==> src/rtl/mac_video_pkg.sv <==
// Shared definitions for the Mac video sampler: acquisition FSM states,
// default tuning values and the fixed Mac raster constants.
package mac_video_pkg;

    typedef enum logic [1:0] {
        NOSIG   = 2'd0,
        ACQUIRE = 2'd1,
        LOCKED  = 2'd2
    } state_t;

    // Pixel-clock accumulator increment: default and saturation window.
    localparam logic [15:0] DEF_CTR_INC     = 16'd5133;
    localparam logic [15:0] DEF_CTR_INC_MIN = 16'd4800;
    localparam logic [15:0] DEF_CTR_INC_MAX = 16'd5500;

    // Sample offset within a pixel; lower bound is always 0.
    localparam logic [3:0]  DEF_OFS         = 4'd2;
    localparam logic [3:0]  DEF_OFS_MAX     = 4'd5;

    // Sync-loss timeout counter width (timeout = 2**W-1 cycles).
    localparam int          DEF_TIMEOUT_W   = 24;

    // Acceptable hsync count per frame, inclusive, and frames needed to lock.
    localparam logic [8:0]  DEF_LINES_MIN   = 9'd360;
    localparam logic [8:0]  DEF_LINES_MAX   = 9'd380;
    localparam logic [3:0]  DEF_LOCK_FRAMES = 4'd2;

    // Mac raster: visible pixels per line, visible lines, total pixels per line.
    localparam int          MAC_H_PIXELS    = 512;
    localparam int          MAC_V_LINES     = 342;
    localparam int          MAC_H_TOTAL     = 704;

endpackage

==> src/rtl/sampler_ctrl_if.sv <==
// Bus bundle for sampler_ctrl: button/sync inputs, sampling controls and
// status outputs, plus the FSM state and shadow registers for observation.
//
// Strobe semantics: btn_strb[i] qualifies btn_val[i] for exactly one cycle.
// There is no back-pressure; the block consumes every strobe in the cycle it
// is seen, and a strobe with btn_val[i] low (a release) is ignored.
interface sampler_ctrl_if;
    logic [3:0]            btn_val;
    logic [3:0]            btn_strb;
    logic                  hsync_in;
    logic                  vsync_in;
    logic [15:0]           ctr_inc;
    logic [3:0]            samp_offset;
    logic                  line_start;
    logic                  frame_start;
    logic                  locked;
    logic                  signal_ok;
    mac_video_pkg::state_t fsm_state;
    logic [15:0]           shadow_inc;
    logic [3:0]            shadow_ofs;

    modport master (
        output btn_val, btn_strb, hsync_in, vsync_in,
        input  ctr_inc, samp_offset, line_start, frame_start, locked,
               signal_ok, fsm_state, shadow_inc, shadow_ofs
    );

    modport slave (
        input  btn_val, btn_strb, hsync_in, vsync_in,
        output ctr_inc, samp_offset, line_start, frame_start, locked,
               signal_ok, fsm_state, shadow_inc, shadow_ofs
    );
endinterface

==> src/rtl/sync_edge_det.sv <==
// Two-flop synchroniser plus history flop for one asynchronous sync input,
// producing a registered one-cycle pulse on the selected edge. The pulse
// appears three clock edges after the first edge that samples the new level.
module sync_edge_det #(
    parameter bit DETECT_RISE = 1'b1
) (
    input  logic clk,
    input  logic rst_n,
    input  logic din,
    output logic pulse
);

    logic stage1;
    logic stage2;
    logic hist;
    logic edge_seen;

    // Synchronise the raw input and keep one cycle of history for edge compare.
    always_ff @(posedge clk or negedge rst_n) begin
        if (!rst_n) begin
            stage1 <= 1'b0;
            stage2 <= 1'b0;
            hist   <= 1'b0;
        end else begin
            stage1 <= din;
            stage2 <= stage1;
            hist   <= stage2;
        end
    end

    assign edge_seen = DETECT_RISE ? (stage2 & ~hist) : (~stage2 & hist);

    // Register the edge so downstream logic sees a clean one-cycle pulse.
    always_ff @(posedge clk or negedge rst_n) begin
        if (!rst_n) begin
            pulse <= 1'b0;
        end else begin
            pulse <= edge_seen;
        end
    end

endmodule

==> src/rtl/sampler_ctrl.sv <==
// Sampling controller for a Mac video capture front end. Generates line and
// frame strobes from the raw syncs, judges each frame by its line count,
// acquires/holds lock, detects loss of sync and applies button adjustments to
// the pixel-clock increment and sample offset (deferred to frame boundaries
// while locked so a line is never sampled with mixed settings).
module sampler_ctrl
    import mac_video_pkg::*;
#(
    parameter logic [15:0] CTR_INC_DEF = DEF_CTR_INC,
    parameter logic [15:0] CTR_INC_MIN = DEF_CTR_INC_MIN,
    parameter logic [15:0] CTR_INC_MAX = DEF_CTR_INC_MAX,
    parameter logic [3:0]  OFS_DEF     = DEF_OFS,
    parameter logic [3:0]  OFS_MAX     = DEF_OFS_MAX,
    parameter int          TIMEOUT_W   = DEF_TIMEOUT_W,
    parameter logic [8:0]  LINES_MIN   = DEF_LINES_MIN,
    parameter logic [8:0]  LINES_MAX   = DEF_LINES_MAX,
    parameter logic [3:0]  LOCK_FRAMES = DEF_LOCK_FRAMES
) (
    input  logic           clk,
    input  logic           rst_n,
    sampler_ctrl_if.slave  bus
);

    logic                 line_start;
    logic                 frame_start;
    logic [3:0]           press;
    logic [15:0]          shadow_inc;
    logic [3:0]           shadow_ofs;
    logic [15:0]          active_inc;
    logic [3:0]           active_ofs;
    logic [8:0]           line_cnt;
    logic                 frame_valid;
    logic [TIMEOUT_W-1:0] tmo_cnt;
    logic                 signal_ok;
    logic                 timeout;
    state_t               state;
    state_t               state_nxt;
    logic [3:0]           vcnt;
    logic [3:0]           vcnt_nxt;

    // Mac hsync is active low: a line begins on its falling edge.
    sync_edge_det #(.DETECT_RISE(1'b0)) u_hsync_det (
        .clk   (clk),
        .rst_n (rst_n),
        .din   (bus.hsync_in),
        .pulse (line_start)
    );

    // A frame begins on the vsync rising edge.
    sync_edge_det #(.DETECT_RISE(1'b1)) u_vsync_det (
        .clk   (clk),
        .rst_n (rst_n),
        .din   (bus.vsync_in),
        .pulse (frame_start)
    );

    assign press = bus.btn_strb & bus.btn_val;

    // Shadow settings: saturating +/-1 per press; opposing presses cancel.
    always_ff @(posedge clk or negedge rst_n) begin
        if (!rst_n) begin
            shadow_inc <= CTR_INC_DEF;
            shadow_ofs <= OFS_DEF;
        end else begin
            if (press[1] && !press[0] && (shadow_inc < CTR_INC_MAX)) begin
                shadow_inc <= shadow_inc + 16'd1;
            end else if (press[0] && !press[1] && (shadow_inc > CTR_INC_MIN)) begin
                shadow_inc <= shadow_inc - 16'd1;
            end
            if (press[3] && !press[2] && (shadow_ofs < OFS_MAX)) begin
                shadow_ofs <= shadow_ofs + 4'd1;
            end else if (press[2] && !press[3] && (shadow_ofs != 4'd0)) begin
                shadow_ofs <= shadow_ofs - 4'd1;
            end
        end
    end

    // Active settings follow the shadows, except that in lock they only move
    // at a frame boundary so the new values apply from the next line onward.
    always_ff @(posedge clk or negedge rst_n) begin
        if (!rst_n) begin
            active_inc <= CTR_INC_DEF;
            active_ofs <= OFS_DEF;
        end else if ((state != LOCKED) || frame_start) begin
            active_inc <= shadow_inc;
            active_ofs <= shadow_ofs;
        end
    end

    // Lines seen in the current frame; a new frame restarts the count, and a
    // line strobe coinciding with the frame strobe is the new frame's first.
    always_ff @(posedge clk or negedge rst_n) begin
        if (!rst_n) begin
            line_cnt <= 9'd0;
        end else if (frame_start) begin
            line_cnt <= line_start ? 9'd1 : 9'd0;
        end else if (line_start && (line_cnt != 9'h1FF)) begin
            line_cnt <= line_cnt + 9'd1;
        end
    end

    // The count still holds the finished frame in the frame_start cycle.
    assign frame_valid = (line_cnt >= LINES_MIN) && (line_cnt <= LINES_MAX);

    // Sync-loss watchdog: any sync strobe restarts it; it parks at all-ones.
    always_ff @(posedge clk or negedge rst_n) begin
        if (!rst_n) begin
            tmo_cnt <= '1;
        end else if (line_start || frame_start) begin
            tmo_cnt <= '0;
        end else if (tmo_cnt != '1) begin
            tmo_cnt <= tmo_cnt + TIMEOUT_W'(1);
        end
    end

    // signal_ok drops one cycle after the watchdog reaches all-ones.
    always_ff @(posedge clk or negedge rst_n) begin
        if (!rst_n) begin
            signal_ok <= 1'b0;
        end else begin
            signal_ok <= ~(&tmo_cnt);
        end
    end

    // The cycle in which signal_ok is about to fall.
    assign timeout = signal_ok & (&tmo_cnt);

    // Acquisition state and valid-frame counter registers.
    always_ff @(posedge clk or negedge rst_n) begin
        if (!rst_n) begin
            state <= NOSIG;
            vcnt  <= 4'd0;
        end else begin
            state <= state_nxt;
            vcnt  <= vcnt_nxt;
        end
    end

    // Acquisition decisions are taken only at frame boundaries; loss of sync
    // overrides everything, including a frame boundary in the same cycle.
    always_comb begin
        state_nxt = state;
        vcnt_nxt  = vcnt;
        if (timeout) begin
            state_nxt = NOSIG;
        end else if (frame_start) begin
            case (state)
                NOSIG: begin
                    // The partial frame before the first vsync is never judged.
                    state_nxt = ACQUIRE;
                    vcnt_nxt  = 4'd0;
                end
                ACQUIRE: begin
                    if (frame_valid) begin
                        vcnt_nxt = vcnt + 4'd1;
                        if ((vcnt + 4'd1) >= LOCK_FRAMES) begin
                            state_nxt = LOCKED;
                        end
                    end else begin
                        vcnt_nxt = 4'd0;
                    end
                end
                LOCKED: begin
                    if (!frame_valid) begin
                        state_nxt = ACQUIRE;
                        vcnt_nxt  = 4'd0;
                    end
                end
                default: begin
                    state_nxt = NOSIG;
                    vcnt_nxt  = 4'd0;
                end
            endcase
        end
    end

    assign bus.ctr_inc     = active_inc;
    assign bus.samp_offset = active_ofs;
    assign bus.line_start  = line_start;
    assign bus.frame_start = frame_start;
    assign bus.locked      = (state == LOCKED);
    assign bus.signal_ok   = signal_ok;
    assign bus.fsm_state   = state;
    assign bus.shadow_inc  = shadow_inc;
    assign bus.shadow_ofs  = shadow_ofs;

endmodule

==> src/flat_wrapper.sv <==
// flat-port wrapper written by rule: the top's interface ports become plain ports
module sampler_ctrl_flat import mac_video_pkg::*;
#(
    parameter logic [15:0] CTR_INC_DEF = DEF_CTR_INC,
    parameter logic [15:0] CTR_INC_MIN = DEF_CTR_INC_MIN,
    parameter logic [15:0] CTR_INC_MAX = DEF_CTR_INC_MAX,
    parameter logic [3:0]  OFS_DEF     = DEF_OFS,
    parameter logic [3:0]  OFS_MAX     = DEF_OFS_MAX,
    parameter int          TIMEOUT_W   = DEF_TIMEOUT_W,
    parameter logic [8:0]  LINES_MIN   = DEF_LINES_MIN,
    parameter logic [8:0]  LINES_MAX   = DEF_LINES_MAX,
    parameter logic [3:0]  LOCK_FRAMES = DEF_LOCK_FRAMES
)
  (clk, rst_n, bus_btn_val, bus_btn_strb, bus_hsync_in, bus_vsync_in, bus_ctr_inc, bus_samp_offset, bus_line_start, bus_frame_start, bus_locked, bus_signal_ok, bus_fsm_state, bus_shadow_inc, bus_shadow_ofs);
  sampler_ctrl_if bus_i ();
  input  logic clk;
  input  logic rst_n;
  input wire logic [$bits(bus_i.btn_val)-1:0] bus_btn_val;
  input wire logic [$bits(bus_i.btn_strb)-1:0] bus_btn_strb;
  input wire logic [$bits(bus_i.hsync_in)-1:0] bus_hsync_in;
  input wire logic [$bits(bus_i.vsync_in)-1:0] bus_vsync_in;
  output wire logic [$bits(bus_i.ctr_inc)-1:0] bus_ctr_inc;
  output wire logic [$bits(bus_i.samp_offset)-1:0] bus_samp_offset;
  output wire logic [$bits(bus_i.line_start)-1:0] bus_line_start;
  output wire logic [$bits(bus_i.frame_start)-1:0] bus_frame_start;
  output wire logic [$bits(bus_i.locked)-1:0] bus_locked;
  output wire logic [$bits(bus_i.signal_ok)-1:0] bus_signal_ok;
  output wire logic [$bits(bus_i.fsm_state)-1:0] bus_fsm_state;
  output wire logic [$bits(bus_i.shadow_inc)-1:0] bus_shadow_inc;
  output wire logic [$bits(bus_i.shadow_ofs)-1:0] bus_shadow_ofs;
  assign bus_i.btn_val = bus_btn_val;
  assign bus_i.btn_strb = bus_btn_strb;
  assign bus_i.hsync_in = bus_hsync_in;
  assign bus_i.vsync_in = bus_vsync_in;
  assign bus_ctr_inc = bus_i.ctr_inc;
  assign bus_samp_offset = bus_i.samp_offset;
  assign bus_line_start = bus_i.line_start;
  assign bus_frame_start = bus_i.frame_start;
  assign bus_locked = bus_i.locked;
  assign bus_signal_ok = bus_i.signal_ok;
  assign bus_fsm_state = bus_i.fsm_state;
  assign bus_shadow_inc = bus_i.shadow_inc;
  assign bus_shadow_ofs = bus_i.shadow_ofs;
  sampler_ctrl #(.CTR_INC_DEF(CTR_INC_DEF), .CTR_INC_MIN(CTR_INC_MIN), .CTR_INC_MAX(CTR_INC_MAX), .OFS_DEF(OFS_DEF), .OFS_MAX(OFS_MAX), .TIMEOUT_W(TIMEOUT_W), .LINES_MIN(LINES_MIN), .LINES_MAX(LINES_MAX), .LOCK_FRAMES(LOCK_FRAMES)) u_core (.clk(clk), .rst_n(rst_n), .bus(bus_i));
endmodule
==> config.mk <==
export PLATFORM = asap7
export DESIGN_NAME = sampler_ctrl_flat
export DESIGN_NICKNAME = d
export VERILOG_FILES = /design/src/rtl/mac_video_pkg.sv /design/src/rtl/sampler_ctrl_if.sv /design/src/rtl/sync_edge_det.sv /design/src/rtl/sampler_ctrl.sv /design/src/flat_wrapper.sv
export SDC_FILE = /design/constraint.sdc
export NUM_CORES = 1
export LEC_CHECK = 0
export BUFFER_PORTS_ARGS = -buffer_cell BUFx2_ASAP7_75t_R
export CAP_MARGIN = 5
export CORE_MARGIN = 2
export CORE_UTILIZATION = 46
export CORNER = BC
export CTS_CLUSTER_SIZE = 14
export DETAILED_ROUTE_END_ITERATION = 7
export GPL_TIMING_DRIVEN = 0
export PLACE_DENSITY = 0.64
export SLEW_MARGIN = 30
export SYNTH_ARGS = -nofsm -noshare
export SYNTH_HDL_FRONTEND = slang
export SYNTH_SLANG_ARGS = --single-unit
==> constraint.sdc <==
# times in ps, capacitances in fF
create_clock -name clk -period 990 [get_ports clk]
set_input_delay 148.5 -clock clk [delete_from_list [all_inputs] [get_ports clk]]
set_output_delay 148.5 -clock clk [all_outputs]
set_load 2 [all_outputs]
==> out/metrics.cfg <==
[outcome]
status = finished, final reports clean

[worst_setup_path]
cp.depth = 15
cpPeakStageDelay_ps = 28
critical-path-top-delay-family = simple AND/OR/NAND/NOR gates
worst-r2r-setup-slack_ps = 623
cpMostUsedCell = AND4x1
crit_path_top_delay_cell = AND4x1
critPathBufInv = 5
critPathRequiredTime_ps = 1025
startpoint = bus_btn_strb[0]
crit_fanout = 10
r2r_start = u_core.bus.shadow_inc[13]
cp.arrival_ps = 440
critPathKind = in2reg
endpoint = u_core.bus.shadow_inc[14]
crit_chain = BUFx2, NAND2x1, AND4x1, OA211x2, OR2x2, BUFx6f, INVx5, BUFx12f, FAx1, BUFx2, AND2x2, AND4x1, AND4x1, AND4x1, XNOR2x2
critPathLaunchType = input port
setup.worst_path.end_class = flip-flop
worstReg2RegEnd = u_core.bus.shadow_inc[14]
r2r_cells = 14

[placed_design]
placed_area_sq_um = 80.3
dp_cells = 700
io_buffers = 57
dp_hpwl_um = 1000
gp_congestion = 0.538

[run]
maxCapViolCount = 0

[timing]
max_freq_ghz = 2.47
finalCriticalPeriod_ps = 406
final_hold_viol_count = 0
slew-limit-headroom = 0.714
finalSetupTns_ps = 0
worst_pin_slew_ps = 91.5
clock_skew_ps = 3.13
period_share = 0.410
drv_slew = 0
holdWs_ps = 31.4
rsz0062_at_grt = no
setup_viol = 0

[clocking]
cts.repair.resized = 0
cts_buffers = 9
worstSkewPairLatency_ps = 48
clk_path_buf_depth = 2
clk_pin_slew_ps = 19
cts_root_buf = BUFx4
postCtsSetupRepairBufs = 0
clock_sinks = 88
hold_buffers = 0
cts_tree = done
htreeDepth = 3

[die]
initial_core_util = 0.477
die_w_um = 16.3
die_y_um = 16.3
row_count = 44
die_area_sq_um = 264
io_pins = 58
core_sq_um = 145

[cells_and_area]
drive_gt1_frac = 0.319
nets = 638
final_cell_count_no_fill = 715
n_fill_cell = 767
area_delta_synth_final_pct = 18.9
stdcell_area_sq_um = 82.2
antenna_cells = 0

[synth]
yosys.area.top_type = DFFASRHQNx1
ys_types = 40
yosys.area.top_type_share = 0.483
yosysMostFrequentCell = DFFASRHQNx1
synth_top_flop_cell = DFFASRHQNx1
syn_area_sq_um = 69.1
synth_common_cells = DFFASRHQNx1 (88), INVx1 (64), NAND2x1 (38)
synthArstFlopShare = 1.00
ys_seq_area_frac = 0.483
ys_ff_latch = 88
syn_inst = 466
synthTopCellsByArea = DFFASRHQNx1 (48%), OA21x2 (5.5%), NAND2x1 (4.8%)
synth_area_per_cell_sq_um = 0.148
yosys_warnings = 1

[grt]
grt_pass1_wl_um = 2180
grt_pass1_vias = 4436
grt_use_total = 0.0627
grt-ovfl-total = 0
grt_max_degree = 35

[power_and_ir_drop]
powerDensity_nw_per_um2 = 4070
p_leak_nw = 43.6
vdd_drop_max_v = 0.00121
power_w = 0.000334

[routing]
wl_per_cell_um = 1.85
drtAntennaViolNets = 0
firstDrtPassIters = 3
wl_um = 1320
route.vias.total = 4713
drt_iter0_drc = 120
avgViaCountPerCell = 6.59
drc = 0

[worst_hold_path]
hold_path_class = reg2reg

## worst reg2reg max path, stage by stage (launching register included)
cell	delay (ps)
DFFASRHQNx1	57
AND3x4	28
AND4x1	28
OA211x2	26
OR2x2	17
BUFx6f	16
INVx5	8
BUFx12f	14
FAx1	19
BUFx2	26
AND2x2	19
AND4x1	27
AND4x1	23
AND4x1	24
XNOR2x2	22
## layer usage
| layer | wire [um] | track usage |
|---|---|---|
| M7 | 0 | 0 |
| M6 | 0 | 0 |
| M5 | 38 | 0.0188 |
| M4 | 114 | 0.0203 |
| M3 | 692 | 0.132 |
| M2 | 477 | 0.132 |
## logic make-up (layout without fill, tap and decap cells)
family,Yosys count,after routing,share of synthesized area
flip-flops,88,88,0.483
AND/OR/NAND/NOR,172,172,0.235
AO/OA/AOI/OAI,87,87,0.138
adder cells (fa/ha/maj),3,3,0.00886
other,1,88,0.000633
XOR/XNOR,27,27,0.0639
buffers and inverters,88,162,0.0713
## worst min-delay path by stage
stage	from	to	slack (ps)	depth (start not counted)
after floorplan	u_core.u_hsync_det.stage1	u_core.u_hsync_det.stage2	31	1
after global placement	u_core.u_vsync_det.stage1	u_core.u_vsync_det.stage2	32	1
after detailed placement	u_core.u_vsync_det.stage1	u_core.u_vsync_det.stage2	32	1
after CTS	u_core.u_vsync_det.stage1	u_core.u_vsync_det.stage2	32	1
after global routing	u_core.u_vsync_det.stage1	u_core.u_vsync_det.stage2	33	1
final	u_core.u_vsync_det.stage1	u_core.u_vsync_det.stage2	31	1
## report_power, final
group          leakage (nW)  switching (W)  total (W)  internal, W
clock                  1.55      0.0000446  0.0000908    0.0000462
combinational          32.5      0.0000609   0.000112    0.0000509
sequential             9.56      0.0000130   0.000132     0.000119
total                  43.6       0.000118   0.000334     0.000216
## registers in the layout, indices dropped and copies added, names as in the netlist
name                       count
u_core.bus.fsm_state           2
u_core.u_hsync_det.hist        1
u_core.bus.shadow_inc         16
u_core.tmo_cnt                24
u_core.u_vsync_det.hist        1
u_core.u_hsync_det.pulse       1
u_core.u_hsync_det.stage2      1
u_core.vcnt                    4
u_core.u_vsync_det.stage2      1
u_core.bus.signal_ok           1
u_core.bus.samp_offset         4
u_core.bus.ctr_inc            16
u_core.bus.shadow_ofs          4
u_core.u_hsync_det.stage1      1
u_core.u_vsync_det.pulse       1
u_core.u_vsync_det.stage1      1
u_core.line_cnt                9
## placed cells by master, fill, tap and decap left out, types with 7 or more instances in the layout
master	Yosys	layout
AND2x2	24	24
AND3x1	24	24
AND4x1	10	10
AO21x1	12	12
BUFx2	15	72
BUFx4	0	9
DFFASRHQNx1	88	88
INVx1	64	64
NAND2x1	38	38
NOR2x1	14	14
OA211x2	7	7
OA21x2	37	37
OAI21x1	14	14
OR2x2	9	9
OR3x1	22	22
OR4x1	12	12
OR5x1	9	9
TIEHIx1	1	88
XNOR2x2	13	13
XOR2x2	8	8
## cell type report
type | instances | area (sq um) | area share
sequential | 88 | 33.4 | 0.406
multi-input combinational | 289 | 30.8 | 0.374
timing repair buffer | 59 | 4.81 | 0.0585
tie | 88 | 3.85 | 0.0468
inverter | 67 | 3.02 | 0.0367
tap | 88 | 2.57 | 0.0312
buffer | 21 | 1.91 | 0.0232
clock buffer | 14 | 1.81 | 0.0220
clock inverter | 1 | 0.0875 | 0.00106
## metrics by stage
step | utilization | setup WS [ps]
after global placement | 0.549 | 543
after CTS | 0.567 | 591
final | 0.567 | 584
after detailed placement | 0.554 | 539
after floorplan | - | 568
after global routing | 0.567 | 579
(Power assumes the default switching activity.)
